[src/rtl/pipe_pkg.sv]
// Shared types and constants for the generic pipeline-stage buffer.
// State encoding, EX/MEM control-bit indices and per-stage widths.
package pipe_pkg;

  typedef enum logic [1:0] {
    EMPTY = 2'd0,
    FULL  = 2'd1,
    SKID  = 2'd2
  } state_t;

  localparam int CTRL_ZF       = 0;
  localparam int CTRL_BRANCH   = 1;
  localparam int CTRL_MEMWRITE = 2;
  localparam int CTRL_REGWRITE = 3;
  localparam int CTRL_MEMTOREG = 4;

  localparam int IF_ID_DATA_W  = 64;
  localparam int IF_ID_CTRL_W  = 1;
  localparam int ID_EX_DATA_W  = 133;
  localparam int ID_EX_CTRL_W  = 9;
  localparam int EX_MEM_DATA_W = 101;
  localparam int EX_MEM_CTRL_W = 5;
  localparam int MEM_WB_DATA_W = 69;
  localparam int MEM_WB_CTRL_W = 2;

endpackage

[src/rtl/pipe_sat_counter.sv]
// Width-parametrised saturating up-counter.
// Holds at all-ones instead of wrapping.
module pipe_sat_counter #(
  parameter int W = 16
) (
  input  logic         clk,
  input  logic         rst_n,
  input  logic         inc,
  output logic [W-1:0] cnt
);

  // count up on inc, stop at the maximum value
  always_ff @(posedge clk or negedge rst_n) begin
    if (!rst_n) begin
      cnt <= '0;
    end else if (inc && (cnt != '1)) begin
      cnt <= cnt + 1'b1;
    end
  end

endmodule

[src/rtl/pipe_stage_buffer.sv]
// Generic pipeline-stage register with valid/ready and a 2-entry skid.
// Optional stall counter enabled by PIPE_STALL_CNT_EN.
module pipe_stage_buffer
  import pipe_pkg::*;
#(
  parameter int DATA_W = EX_MEM_DATA_W,
  parameter int CTRL_W = EX_MEM_CTRL_W,
  parameter int CNT_W  = 16
) (
  input  logic              clk,
  input  logic              rst_n,
  input  logic              i_valid,
  output logic              o_ready,
  input  logic [DATA_W-1:0] i_data,
  input  logic [CTRL_W-1:0] i_ctrl,
  input  logic              i_flush,
  output logic              o_valid,
  input  logic              i_ready,
  output logic [DATA_W-1:0] o_data,
`ifdef PIPE_STALL_CNT_EN
  output logic [CTRL_W-1:0] o_ctrl,
  output logic [CNT_W-1:0]  o_stall_cnt
`else
  output logic [CTRL_W-1:0] o_ctrl
`endif
);

  state_t            state;
  logic [DATA_W-1:0] main_d;
  logic [CTRL_W-1:0] main_c;
  logic [DATA_W-1:0] skid_d;
  logic [CTRL_W-1:0] skid_c;

  // handshake outputs decode straight from the state flop
  assign o_valid = (state != EMPTY);
  assign o_ready = (state != SKID);
  assign o_data  = main_d;
  assign o_ctrl  = main_c;

  // state and storage update; flush beats any capture
  always_ff @(posedge clk or negedge rst_n) begin
    if (!rst_n) begin
      state  <= EMPTY;
      main_d <= '0;
      main_c <= '0;
      skid_d <= '0;
      skid_c <= '0;
    end else if (i_flush) begin
      state  <= EMPTY;
      main_c <= '0;
      skid_c <= '0;
    end else begin
      unique case (state)
        EMPTY: begin
          if (i_valid) begin
            main_d <= i_data;
            main_c <= i_ctrl;
            state  <= FULL;
          end
        end
        FULL: begin
          if (i_ready) begin
            if (i_valid) begin
              main_d <= i_data;
              main_c <= i_ctrl;
            end else begin
              main_c <= '0;
              state  <= EMPTY;
            end
          end else if (i_valid) begin
            skid_d <= i_data;
            skid_c <= i_ctrl;
            state  <= SKID;
          end
        end
        SKID: begin
          if (i_ready) begin
            main_d <= skid_d;
            main_c <= skid_c;
            state  <= FULL;
          end
        end
        default: begin
          main_c <= '0;
          state  <= EMPTY;
        end
      endcase
    end
  end

`ifdef PIPE_STALL_CNT_EN
  logic stall;

  // a stall is a held entry the downstream refuses
  assign stall = o_valid & ~i_ready;

  pipe_sat_counter #(
    .W(CNT_W)
  ) u_stall_cnt (
    .clk  (clk),
    .rst_n(rst_n),
    .inc  (stall),
    .cnt  (o_stall_cnt)
  );
`else
  // counter width has no hardware in this build
  logic [CNT_W-1:0] unused_cnt_w;
  assign unused_cnt_w = '0;
`endif

endmodule

[config.mk]
export PLATFORM = ihp-sg13g2
export DESIGN_NAME = pipe_stage_buffer
export DESIGN_NICKNAME = d
export VERILOG_FILES = /design/src/rtl/pipe_pkg.sv /design/src/rtl/pipe_sat_counter.sv /design/src/rtl/pipe_stage_buffer.sv
export SDC_FILE = /design/constraint.sdc
export NUM_CORES = 1
export LEC_CHECK = 0
export CAP_MARGIN = 20
export CORE_UTILIZATION = 40
export DETAILED_ROUTE_END_ITERATION = 6
export DONT_BUFFER_PORTS = 1
export PLACE_DENSITY = 0.68
export SLEW_MARGIN = 5
export SYNTH_ARGS = -nofsm -noshare
export SYNTH_HDL_FRONTEND = slang
export SYNTH_SLANG_ARGS = --single-unit
[constraint.sdc]
create_clock -name clk -period 1.2 [get_ports clk]
set_input_delay 0.12 -clock clk [delete_from_list [all_inputs] [get_ports clk]]
set_output_delay 0.12 -clock clk [all_outputs]
set_load 0.02 [all_outputs]
==> results.md, run 1 <==
* Run status: finished with violations
* Violated checks: negative hold slack
* Starting Density at 40.5%
* DP HPWL at 24300 um
* Non-Filler Instances at 1048
* Slew margin rel. at 89.0%
* CTS tree: done
* Top Family by Delay on Critical Path: buffers and inverters
* Largest family of logic cells by synthesized area: simple AND/OR/NAND/NOR gates
* CP cell instances: mux2_1, a22oi_1, buf_2, buf_16, buf_16, buf_16, nand2_2, o21ai_1
* Int Pwr at 16.6 mW
* Final Cycle Share at 99.7%
* PortBufs at 0
* Fin worst setup slack at 0.00373 ns
* Comb power frac at 9.3%
* Reg2Reg Capture Point: o_data[20]
* Distinct cells, synth at 23
* Starting DRT DRC Count at 371
* Commonest non-fill, non-tap cell in the layout: dfrbpq_1
* Nets at 1159
* CTS clk-pin slew, worst paths at 0.03 ns
* Final Hold Fails at 43
* Grt total ovfl at 0
* Seq cells post-synth at 214
* Post-synth top area share at 57.3%
* Layout area overhead at 22.3%
* Worst-Margin Slew at 0.276 ns
* Die W at 249 um
* Critical R2R Launch: state[1]
* Critical path's largest stage delay at 0.21 ns
* Crit path capture type: register
* NetSw at 3.73 mW
* Share of cells above drive strength 1 at 20.9%
* Synthesized Nets at 952
* Clk sinks at 214
* Clk buf depth at 3
* DR vias at 6638
* Diode count at 0
* Synth Instances at 841
* Clock buffer count from CTS at 32
* Core area at 45100 um2
* Drt drc at 0
* Flop2flop setup slack at 0.004 ns
* Hold_ws at -0.0551 ns
* WP buf/inv at 4
* Kind of critical path: reg -> reg
* Placed cell count at 889
* Largest net degree at the start of global routing at 215
* Worst-Skew Late Latency at 0.30 ns
* Multiplexer share of the synthesized area at 10.7%
* Crit path max fanout at 8
* RD Place Congestion at 0.504
* WP data arrival at 1.35 ns
* P_leak at 1640 nW
* Most used cell, CP: buf_16
* Vias in the first global route at 7148
* Die height at 249 um
* Fin area at 22400 um2
* Max-fanout violation count at 0
* Synth Cell Area at 18300 um2
* WL per Instance at 33.6 um
* Mean area per synthesized cell at 21.7 um2
* WP data required at 1.36 ns
* Maxcap violations at 0
* Antenna violations before repair at 0
* Sequential share of the synthesized area at 57.3%
* Worst setup SP type: register
* Via-per-instance ratio at 6.33
* Post-DP Area at 18300 um2
* Pwr/cell area at 909 nW/um2
* Fmax at 0.836 GHz
* CTS root buffer: buf_8
* R2r worst-path depth at 8
* Reg power frac at 62.5%
* Global-route wire length before repair at 52800 um
* Die area at 61900 um2
* Endpoints failing setup at 0
* Clock power frac at 28.1%
* Post-synthesis compound-gate area fraction at 11.1%
* Htree depth at 2
* Commonest cells after routing, fill and taps aside: 212 x dfrbpq_1, 108 x dlygate4sd3_1, 107 x mux2_1, 107 x o21ai_1, 103 x a21oi_1
* Hold Buf Count CTS at 108
* Post-Route WL at 35200 um
* Setup Skew at 0.00656 ns
* Final min period at 1.20 ns
* Post-synthesis simple-gate area fraction at 11.6%
* Boundary Pins at 219
* Gr usage total at 7.30%
* XOR/XNOR share of the synthesized area at 0%
* Switching share of total power at 18.4%
* Class of the worst hold path: in -> async
* Max Slew Vio Count at 0
* Row count at 56
* RSZ-0062 raised after global routing: yes
* YS warnings at 1
* Drt pass-1 iters at 4
* Tapcell count at 0
* Final Core Density at 49.6%
* ANT nets after route at 0
* Top cells by area, synth: dfrbpq_1 57%, mux2_1 11%, o21ai_1 5.3%
* Slowest stage cell, crit path: dfrbpq_2
* Synth area leader: dfrbpq_1
* Max IR drop VDD at 14.2 mV
* Place WS at -0.0997 ns
==> layer usage <==
metal	vias up	wire length [um]	global-route usage, %
Metal5	-	0	0
Metal1	3474	-	-
Metal3	61	15300	11.6
Metal4	0	307	0
Metal2	3103	19600	18.2
==> sequential cells by signal (all words and copies together), names as in the netlist <==
register	flops
o_data	101
state	2
skid_c	5
o_ctrl	5
skid_d	101
==> cells in the mapped netlist (all sizes together) <==
cell type  count
nand2b         2
nor4           1
mux2         108
inv           14
o21ai        107
nor3           1
or2            1
nor2           2
buf           63
nand2        103
dfrbpq       214
a21oi        103
nor2b          4
or3            5
and2         101
a22oi         12
==> power by group through the flow <==
stage	logic [mW]	clock network (mW)	registers, mW
final	1.90	5.72	12.7
after detailed placement	1.48	0	12.8
after CTS	1.74	5.80	12.7
after floorplan	1.28	0	12.5
after global routing	2.08	6.10	12.9
after global placement	1.41	0	12.8
==> final cells by class <==
| class | instances | area [um2] |
|---|---|---|
| Timing Repair Buffer | 236 | 4260 |
| Fill cell | 2392 | 22700 |
| Clock inverter | 1 | 7.26 |
| Multi-Input combinational cell | 550 | 6140 |
| Inverter | 14 | 88.9 |
| Sequential cell | 214 | 10500 |
| Clock buffer | 33 | 1390 |
==> through the flow <==
| stage | hold slack (ns) | total power, mW | setup TNS, ns |
|---|---|---|---|
| finish | -0.0551 | 20.3 | 0 |
| global route | -0.0793 | 21.0 | -2.18 |
| CTS | -0.0638 | 20.3 | -0.376 |
| detailed placement | 0.186 | 14.3 | -1.22 |
| global placement | 0.187 | 14.2 | 0 |
| floorplan | 0.217 | 13.8 | 0 |
==> timing repair <==
item	4_1_cts	5_1_grt
setup buffers	1	16
hold endpoints to repair	214	2
resized for setup	11	65
pin swaps	0	3
endpoints found under the setup margin	41	148
==> worst max path at each step <==
stage	startpoint	endpoint	slack [ns]	cells after the start
final	state[1]	o_data[20]	0.004	8
after global routing	state[1]	o_data[20]	-0.08	8
after CTS	state[0]	skid_d[27]	-0.04	6
after detailed placement	state[1]	o_data[50]	-0.1	8
after global placement	state[0]	skid_d[22]	0.002	6
after floorplan	state[1]	o_data[11]	0.12	8
==> cells by family after synthesis <==
| kind of cell | Yosys count |
|---|---|
| simple gates | 220 |
| flops | 214 |
| compound gates | 222 |
| buf+inv | 77 |
| mux | 108 |
Power figures use the tool's default switching activity.
==> inputs of run 2 (changes only) <==
- ABC_AREA: default -> 1
- PLACE_DENSITY: 0.68 -> 0.69
==> run 2 against run 1 <==
The run still ends with negative hold slack unresolved. Core utilization down 1.0 points. Count of clock-buffer cells in the layout did not move. Worst setup slack improved by 0.080 ns. First-iteration DRC count is 26% higher. Synthesized area fell by 3.4%. Final cell count increased by 21%. Maximum frequency grew 7.1%. Power increased by 11%. Via count rose by 18%. Non-clock buffer count up 5. Wire length about the same. Critical endpoint is now skid_c[0].
==> results.md, run 2 <==
* Via-per-instance ratio at 6.18
* Boundary Pins at 219
* Clock power frac at 25.3%
* Drt pass-1 iters at 4
* YS warnings at 1
* Max Slew Vio Count at 0
* Core area at 43600 um2
* Layout area overhead at 19.9%
* WL per Instance at 27.8 um
* Row count at 55
* PortBufs at 0
* ANT nets after route at 0
* Violated checks: negative hold slack
* Kind of critical path: reg -> reg
* Most used DFF post-synth: dfrbpq_1
* CP cell instances: inv_2, nor3_2, buf_2, a21oi_2, nand2_1, o21ai_1, dlygate4sd3_1
* Pwr/cell area at 1070 nW/um2
* Die area at 60100 um2
* Antenna violations before repair at 0
* Switching share of total power at 21.2%
* Share of cells above drive strength 1 at 8.44%
* Count leader, synth: nand2_1
* Hold_ws at -0.0403 ns
* Mean area per synthesized cell at 16.6 um2
* Worst setup SP type: register
* Final min period at 1.12 ns
* Fmax at 0.896 GHz
* Die height at 245 um
* Synth Instances at 1064
* Worst-Margin Slew at 0.319 ns
* DR vias at 7830
* Crit path capture type: register
* Global-route wire length before repair at 54100 um
* Max IR drop VDD at 20.3 mV
* Synth Cell Area at 17700 um2
* WP data required at 1.38 ns
* Flop2flop setup slack at 0.08 ns
* Run status: finished with violations
* Nets at 1379
* Slew margin rel. at 87.3%
* Starting DRT DRC Count at 466
* Vias in the first global route at 7628
* Comb power frac at 10.1%
* Synth area leader: dfrbpq_1
* NetSw at 4.78 mW
* Starting Density at 40.5%
* Crit path max fanout at 3
* Maxcap violations at 0
* Final Hold Fails at 72
* Grt total ovfl at 0
* Drt drc at 0
* Int Pwr at 17.8 mW
* Reg power frac at 64.6%
* Class of the worst hold path: in -> async
* Clk buf depth at 3
* FILL cells at 2427
* Endpoints failing setup at 0
* Post-DP Area at 17900 um2
* CTS clk-pin slew, worst paths at 0.03 ns
* Clock buffer count from CTS at 32
* Worst-Skew Late Latency at 0.30 ns
* Commonest non-fill, non-tap cell in the layout: nand2_1
* DP HPWL at 24900 um
* Post-Route WL at 35200 um
* RD Place Congestion at 0.506
* Sequential share of the synthesized area at 59.3%
* Largest net degree at the start of global routing at 201
* Top Family by Delay on Critical Path: buffers and inverters
* Commonest cells after routing, fill and taps aside: 340 x nand2_1, 314 x o21ai_1, 213 x dfrbpq_1, 111 x dlygate4sd3_1, 103 x inv_1
* Clk sinks at 214
* Distinct cells, synth at 16
* Critical path's largest stage delay at 0.38 ns
* Top post-synthesis cells by count: 340 x nand2_1, 314 x o21ai_1, 214 x dfrbpq_1
* CTS root buffer: buf_8
* P_leak at 1570 nW
* Htree depth at 2
* Synthesized Nets at 1175
* Gr usage total at 7.59%
* Fin area at 21200 um2
* Tapcell count at 0
* Die W at 245 um
* Seq cells post-synth at 214
* Diode count at 0
* Slowest stage cell, crit path: dlygate4sd3_1
* Top cells by area, synth: dfrbpq_1 59%, o21ai_1 16%, nand2_1 14%
* Post-synth top area share at 59.3%
* Final Core Density at 48.6%
* WP buf/inv at 3
* Final Cycle Share at 93.0%
* CTS tree: done
* Max-fanout violation count at 0
* Setup Skew at 0.00833 ns
* WP data arrival at 1.30 ns
## run 2: cell types whose count changed after synthesis, sizes merged, moves of 2 or more
cell    previous run  this run
or3                5         0
mux2             108         0
inv               14       105
and2             101         0
nor2               2         7
nand2            103       340
a22oi             12         0
o21ai            107       314
nand3              0         9
nand2b             2         0
nor2b              4         1
buf               63        71
a21oi            103         2
## run 2: per-stage QoR
step | power (mW) | setup slack, ns | instances | hold slack, ns | setup TNS, ns
global placement | 16.5 | 0.0556 | 1121 | 0.247 | 0
global route | 23.5 | -0.0102 | 1268 | 0.0580 | -0.0283
CTS | 22.7 | 0.0277 | 1266 | 0.0132 | 0
finish | 22.6 | 0.0835 | 1268 | -0.0403 | 0
floorplan | 15.8 | 0.214 | 1064 | 0.217 | 0
detailed placement | 16.7 | 0.0566 | 1121 | 0.251 | 0
## run 2: layout make-up
cell class,instances,area (um2),area share (%)
Inverter,105,575,2.72
Clock inverter,1,7.26,0.0343
Timing Repair Buffer,241,3210,15.2
Multi-Input combinational cell,674,5500,26.0
Sequential cell,214,10500,49.5
Clock buffer,33,1390,6.56
## run 2: logic make-up after synthesis
| family | after synthesis | share of synthesized area [%] |
|---|---|---|
| AND/OR/NAND/NOR | 358 | 14.9 |
| AO/OA/AOI/OAI | 316 | 16.2 |
| buffers and inverters | 176 | 9.54 |
| flip-flops | 214 | 59.3 |
## run 2: path summary, 6_finish.rpt
kind	cells after the start	end	from
max	7	skid_c[0]	state[0]
max in group asynchronous	2	o_data[39]	rst_n
min reg2reg	2	skid_d[11]	skid_d[11]
max reg2reg	7	skid_c[0]	state[0]
min	0	o_data[38]	rst_n
min in group clk	5	state[0]	i_valid
## run 2: worst register-to-register path, stage by stage (launching register included)
cell	delay (ns)
dfrbpq_1	0.19
inv_2	0.05
nor3_2	0.10
buf_2	0.12
a21oi_2	0.07
nand2_1	0.05
o21ai_1	0.04
dlygate4sd3_1	0.38
## run 2: timing repair
action / CTS / global route
setup endpoints to repair: 0 / 76
setup buffers: 0 / 1
hold endpoints to repair: 119 / 0
gates resized for setup: 0 / 19
hold buffers: 111 / 0
## run 2: power by group through the flow
stage / Combinational, mW / Clock (mW) / Sequential (mW)
finish: 2.29 / 5.70 / 14.6
global route: 2.62 / 6.05 / 14.8
CTS: 2.25 / 5.80 / 14.6
detailed placement: 2.01 / 0 / 14.6
global placement: 1.89 / 0 / 14.6
floorplan: 1.61 / 0 / 14.2
## run 2: per-layer routing
layer | up-vias | wire [um] | track usage (%)
Metal1 | 4004 | - | -
Metal2 | 3651 | 19600 | 20.2
Metal3 | 175 | 14500 | 11.0
Metal4 | 0 | 1180 | 0.151
Metal5 | - | 0 | 0
==> inputs of run 3 (changes only) <==
- PLACE_DENSITY: 0.69 -> 0.71
- clock period: 1.2 -> 1 ns (I/O delays scaled with it)
==> run 3 against run 2 <==
The flow finishes with violations (negative hold slack, negative setup slack). Flip-flop and latch count did not move. Count of clock-buffer cells in the layout did not move. Register-to-register slack got worse by 0.20 ns. Largest power group unchanged. Highest routed layer unchanged.
==> results.md, run 3 (synthesis gave the netlist of run 2 again) <==
* Run status: finished with violations
* Violated checks: negative hold slack, negative setup slack
* WP data arrival at 1.28 ns
* Max Slew Vio Count at 0
* Htree depth at 2
* Slew margin rel. at 87.0%
* CTS root buffer: buf_8
* Final Cycle Share at 112%
* Worst-Skew Late Latency at 0.30 ns
* Nets at 1416
* WL per Instance at 29.2 um
* Comb power frac at 13.7%
* Drt pass-1 iters at 5
* Die W at 245 um
* P_leak at 1460 nW
* Clk buf depth at 3
* Global-route wire length before repair at 55500 um
* Gr usage total at 7.74%
* Post-Route WL at 38100 um
* Drt drc at 0
* Post-DP Area at 18200 um2
* Tapcell count at 0
* Layout area overhead at 37.9%
* Largest net degree at the start of global routing at 194
* Class of the worst hold path: in -> async
* Fin worst setup slack at -0.118 ns
* Metal2 usage at 20.9%
* Clock buffer count from CTS at 32
* Worst setup SP type: register
* Pwr/cell area at 1160 nW/um2
* Fin area at 24400 um2
* Commonest non-fill, non-tap cell in the layout: o21ai_1
* CTS clk-pin slew, worst paths at 0.03 ns
* Grt total ovfl at 0
* ANT nets after route at 0
* Row count at 55
* Final min period at 1.12 ns
* GR Layer Usage Metal4 at 0.209%
* Crit path capture type: register
* Final Hold Fails at 34
* Commonest cells after routing, fill and taps aside: 314 x o21ai_1, 262 x nand2_1, 212 x dfrbpq_1, 109 x dlygate4sd3_1, 103 x inv_1
* Int Pwr at 22.2 mW
* Antenna violations before repair at 0
* Starting DRT DRC Count at 594
* Crit path max fanout at 7
* Clk sinks at 214
* Maxcap violations at 0
* Gr busiest metal: Metal2
* FILL cells at 2161
* Clock power frac at 24.2%
* Via-per-instance ratio at 6.18
* Share of cells above drive strength 1 at 19.8%
* Max-fanout violation count at 0
* Die height at 245 um
* Fmax at 0.895 GHz
* Design Power at 28.3 mW
* Diode count at 0
* DP HPWL at 25000 um
* Boundary Pins at 219
* Reg power frac at 62.2%
* Endpoints failing setup at 200
* CTS tree: done
* RD Place Congestion at 0.510
* Metal3 Resource Use GR at 10.9%
* Max IR drop VDD at 11.2 mV
* Core area at 43600 um2
* RSZ-0062 raised after global routing: yes
* Die area at 60100 um2
* Hold_ws at -0.0584 ns
* Starting Density at 40.5%
* WP data required at 1.17 ns
* Setup Skew at 0.00436 ns
* Worst-Margin Slew at 0.326 ns
* DR vias at 8071
* Vias in the first global route at 7827
* Switching share of total power at 21.6%
* NetSw at 6.11 mW
* PortBufs at 0
* Kind of critical path: reg -> reg
[run 3: worst paths after layout]
path / slack (ns) / cells after the start / startpoint / to
max in group asynchronous: 0.24 / 3 / rst_n / o_data[37]
worst max register to register: -0.12 / 10 / state[0] / skid_d[87]
worst min-delay path: -0.06 / 0 / rst_n / o_data[29]
worst min register to register: 0.29 / 2 / skid_d[64] / skid_d[64]
min in group clk: -0.04 / 2 / i_data[12] / skid_d[12]
worst max-delay path: -0.12 / 10 / state[0] / skid_d[87]
[run 3: final cells by class]
| type | count | area [um2] | share of cell area, % |
|---|---|---|---|
| clock buffers | 33 | 1390 | 5.70 |
| clock inverters | 1 | 7.26 | 0.0298 |
| inverters | 105 | 579 | 2.38 |
| multi-input cells | 674 | 5800 | 23.8 |
| flip-flops and latches | 214 | 10500 | 43.0 |
| repair buffers | 278 | 6100 | 25.1 |
[run 3: power by group through the flow]
stage	logic (mW)	clock network, mW	registers, mW
2_1_floorplan	1.93	0	17.1
3_3_place_gp	2.34	0	17.5
3_5_place_dp	2.49	0	17.6
4_1_cts	3.01	6.93	17.5
5_1_grt	4.28	7.25	17.8
6_report	3.86	6.84	17.6
[run 3: critical path, cell delays in order (launching register included)]
cell,delay (ns)
dfrbpq_2,0.19
inv_4,0.03
nor3_2,0.10
buf_1,0.08
nand3_1,0.07
buf_4,0.11
buf_16,0.09
buf_8,0.09
buf_4,0.09
nand2_1,0.06
o21ai_1,0.08
[run 3: per-layer routing]
metal   wire length (um)  up-vias
Metal5                 0        -
Metal4              1380        0
Metal3             15000      207
Metal2             21800     3783
Metal1                 -     4081
[run 3: timing repair]
action	4_1_cts	5_1_grt
setup endpoints to repair	207	215
hold buffers	108	1
setup buffers	6	17
resized for setup	91	208
pin swaps	8	96
endpoints found under the hold margin	156	3
[run 3: metrics by stage]
| step | setup TNS [ns] | std cells | hold slack [ns] | util [%] | setup WS, ns |
|---|---|---|---|---|---|
| floorplan | 0 | 1064 | 0.197 | - | 0.0141 |
| global placement | -12.28 | 1140 | 0.226 | 41.8 | -0.136 |
| detailed placement | -18.29 | 1140 | 0.232 | 41.8 | -0.153 |
| CTS | -5.76 | 1285 | -0.0665 | 51.0 | -0.0759 |
| global route | -25.51 | 1305 | -0.0558 | 55.9 | -0.210 |
| finish | -8.80 | 1305 | -0.0584 | 55.9 | -0.118 |
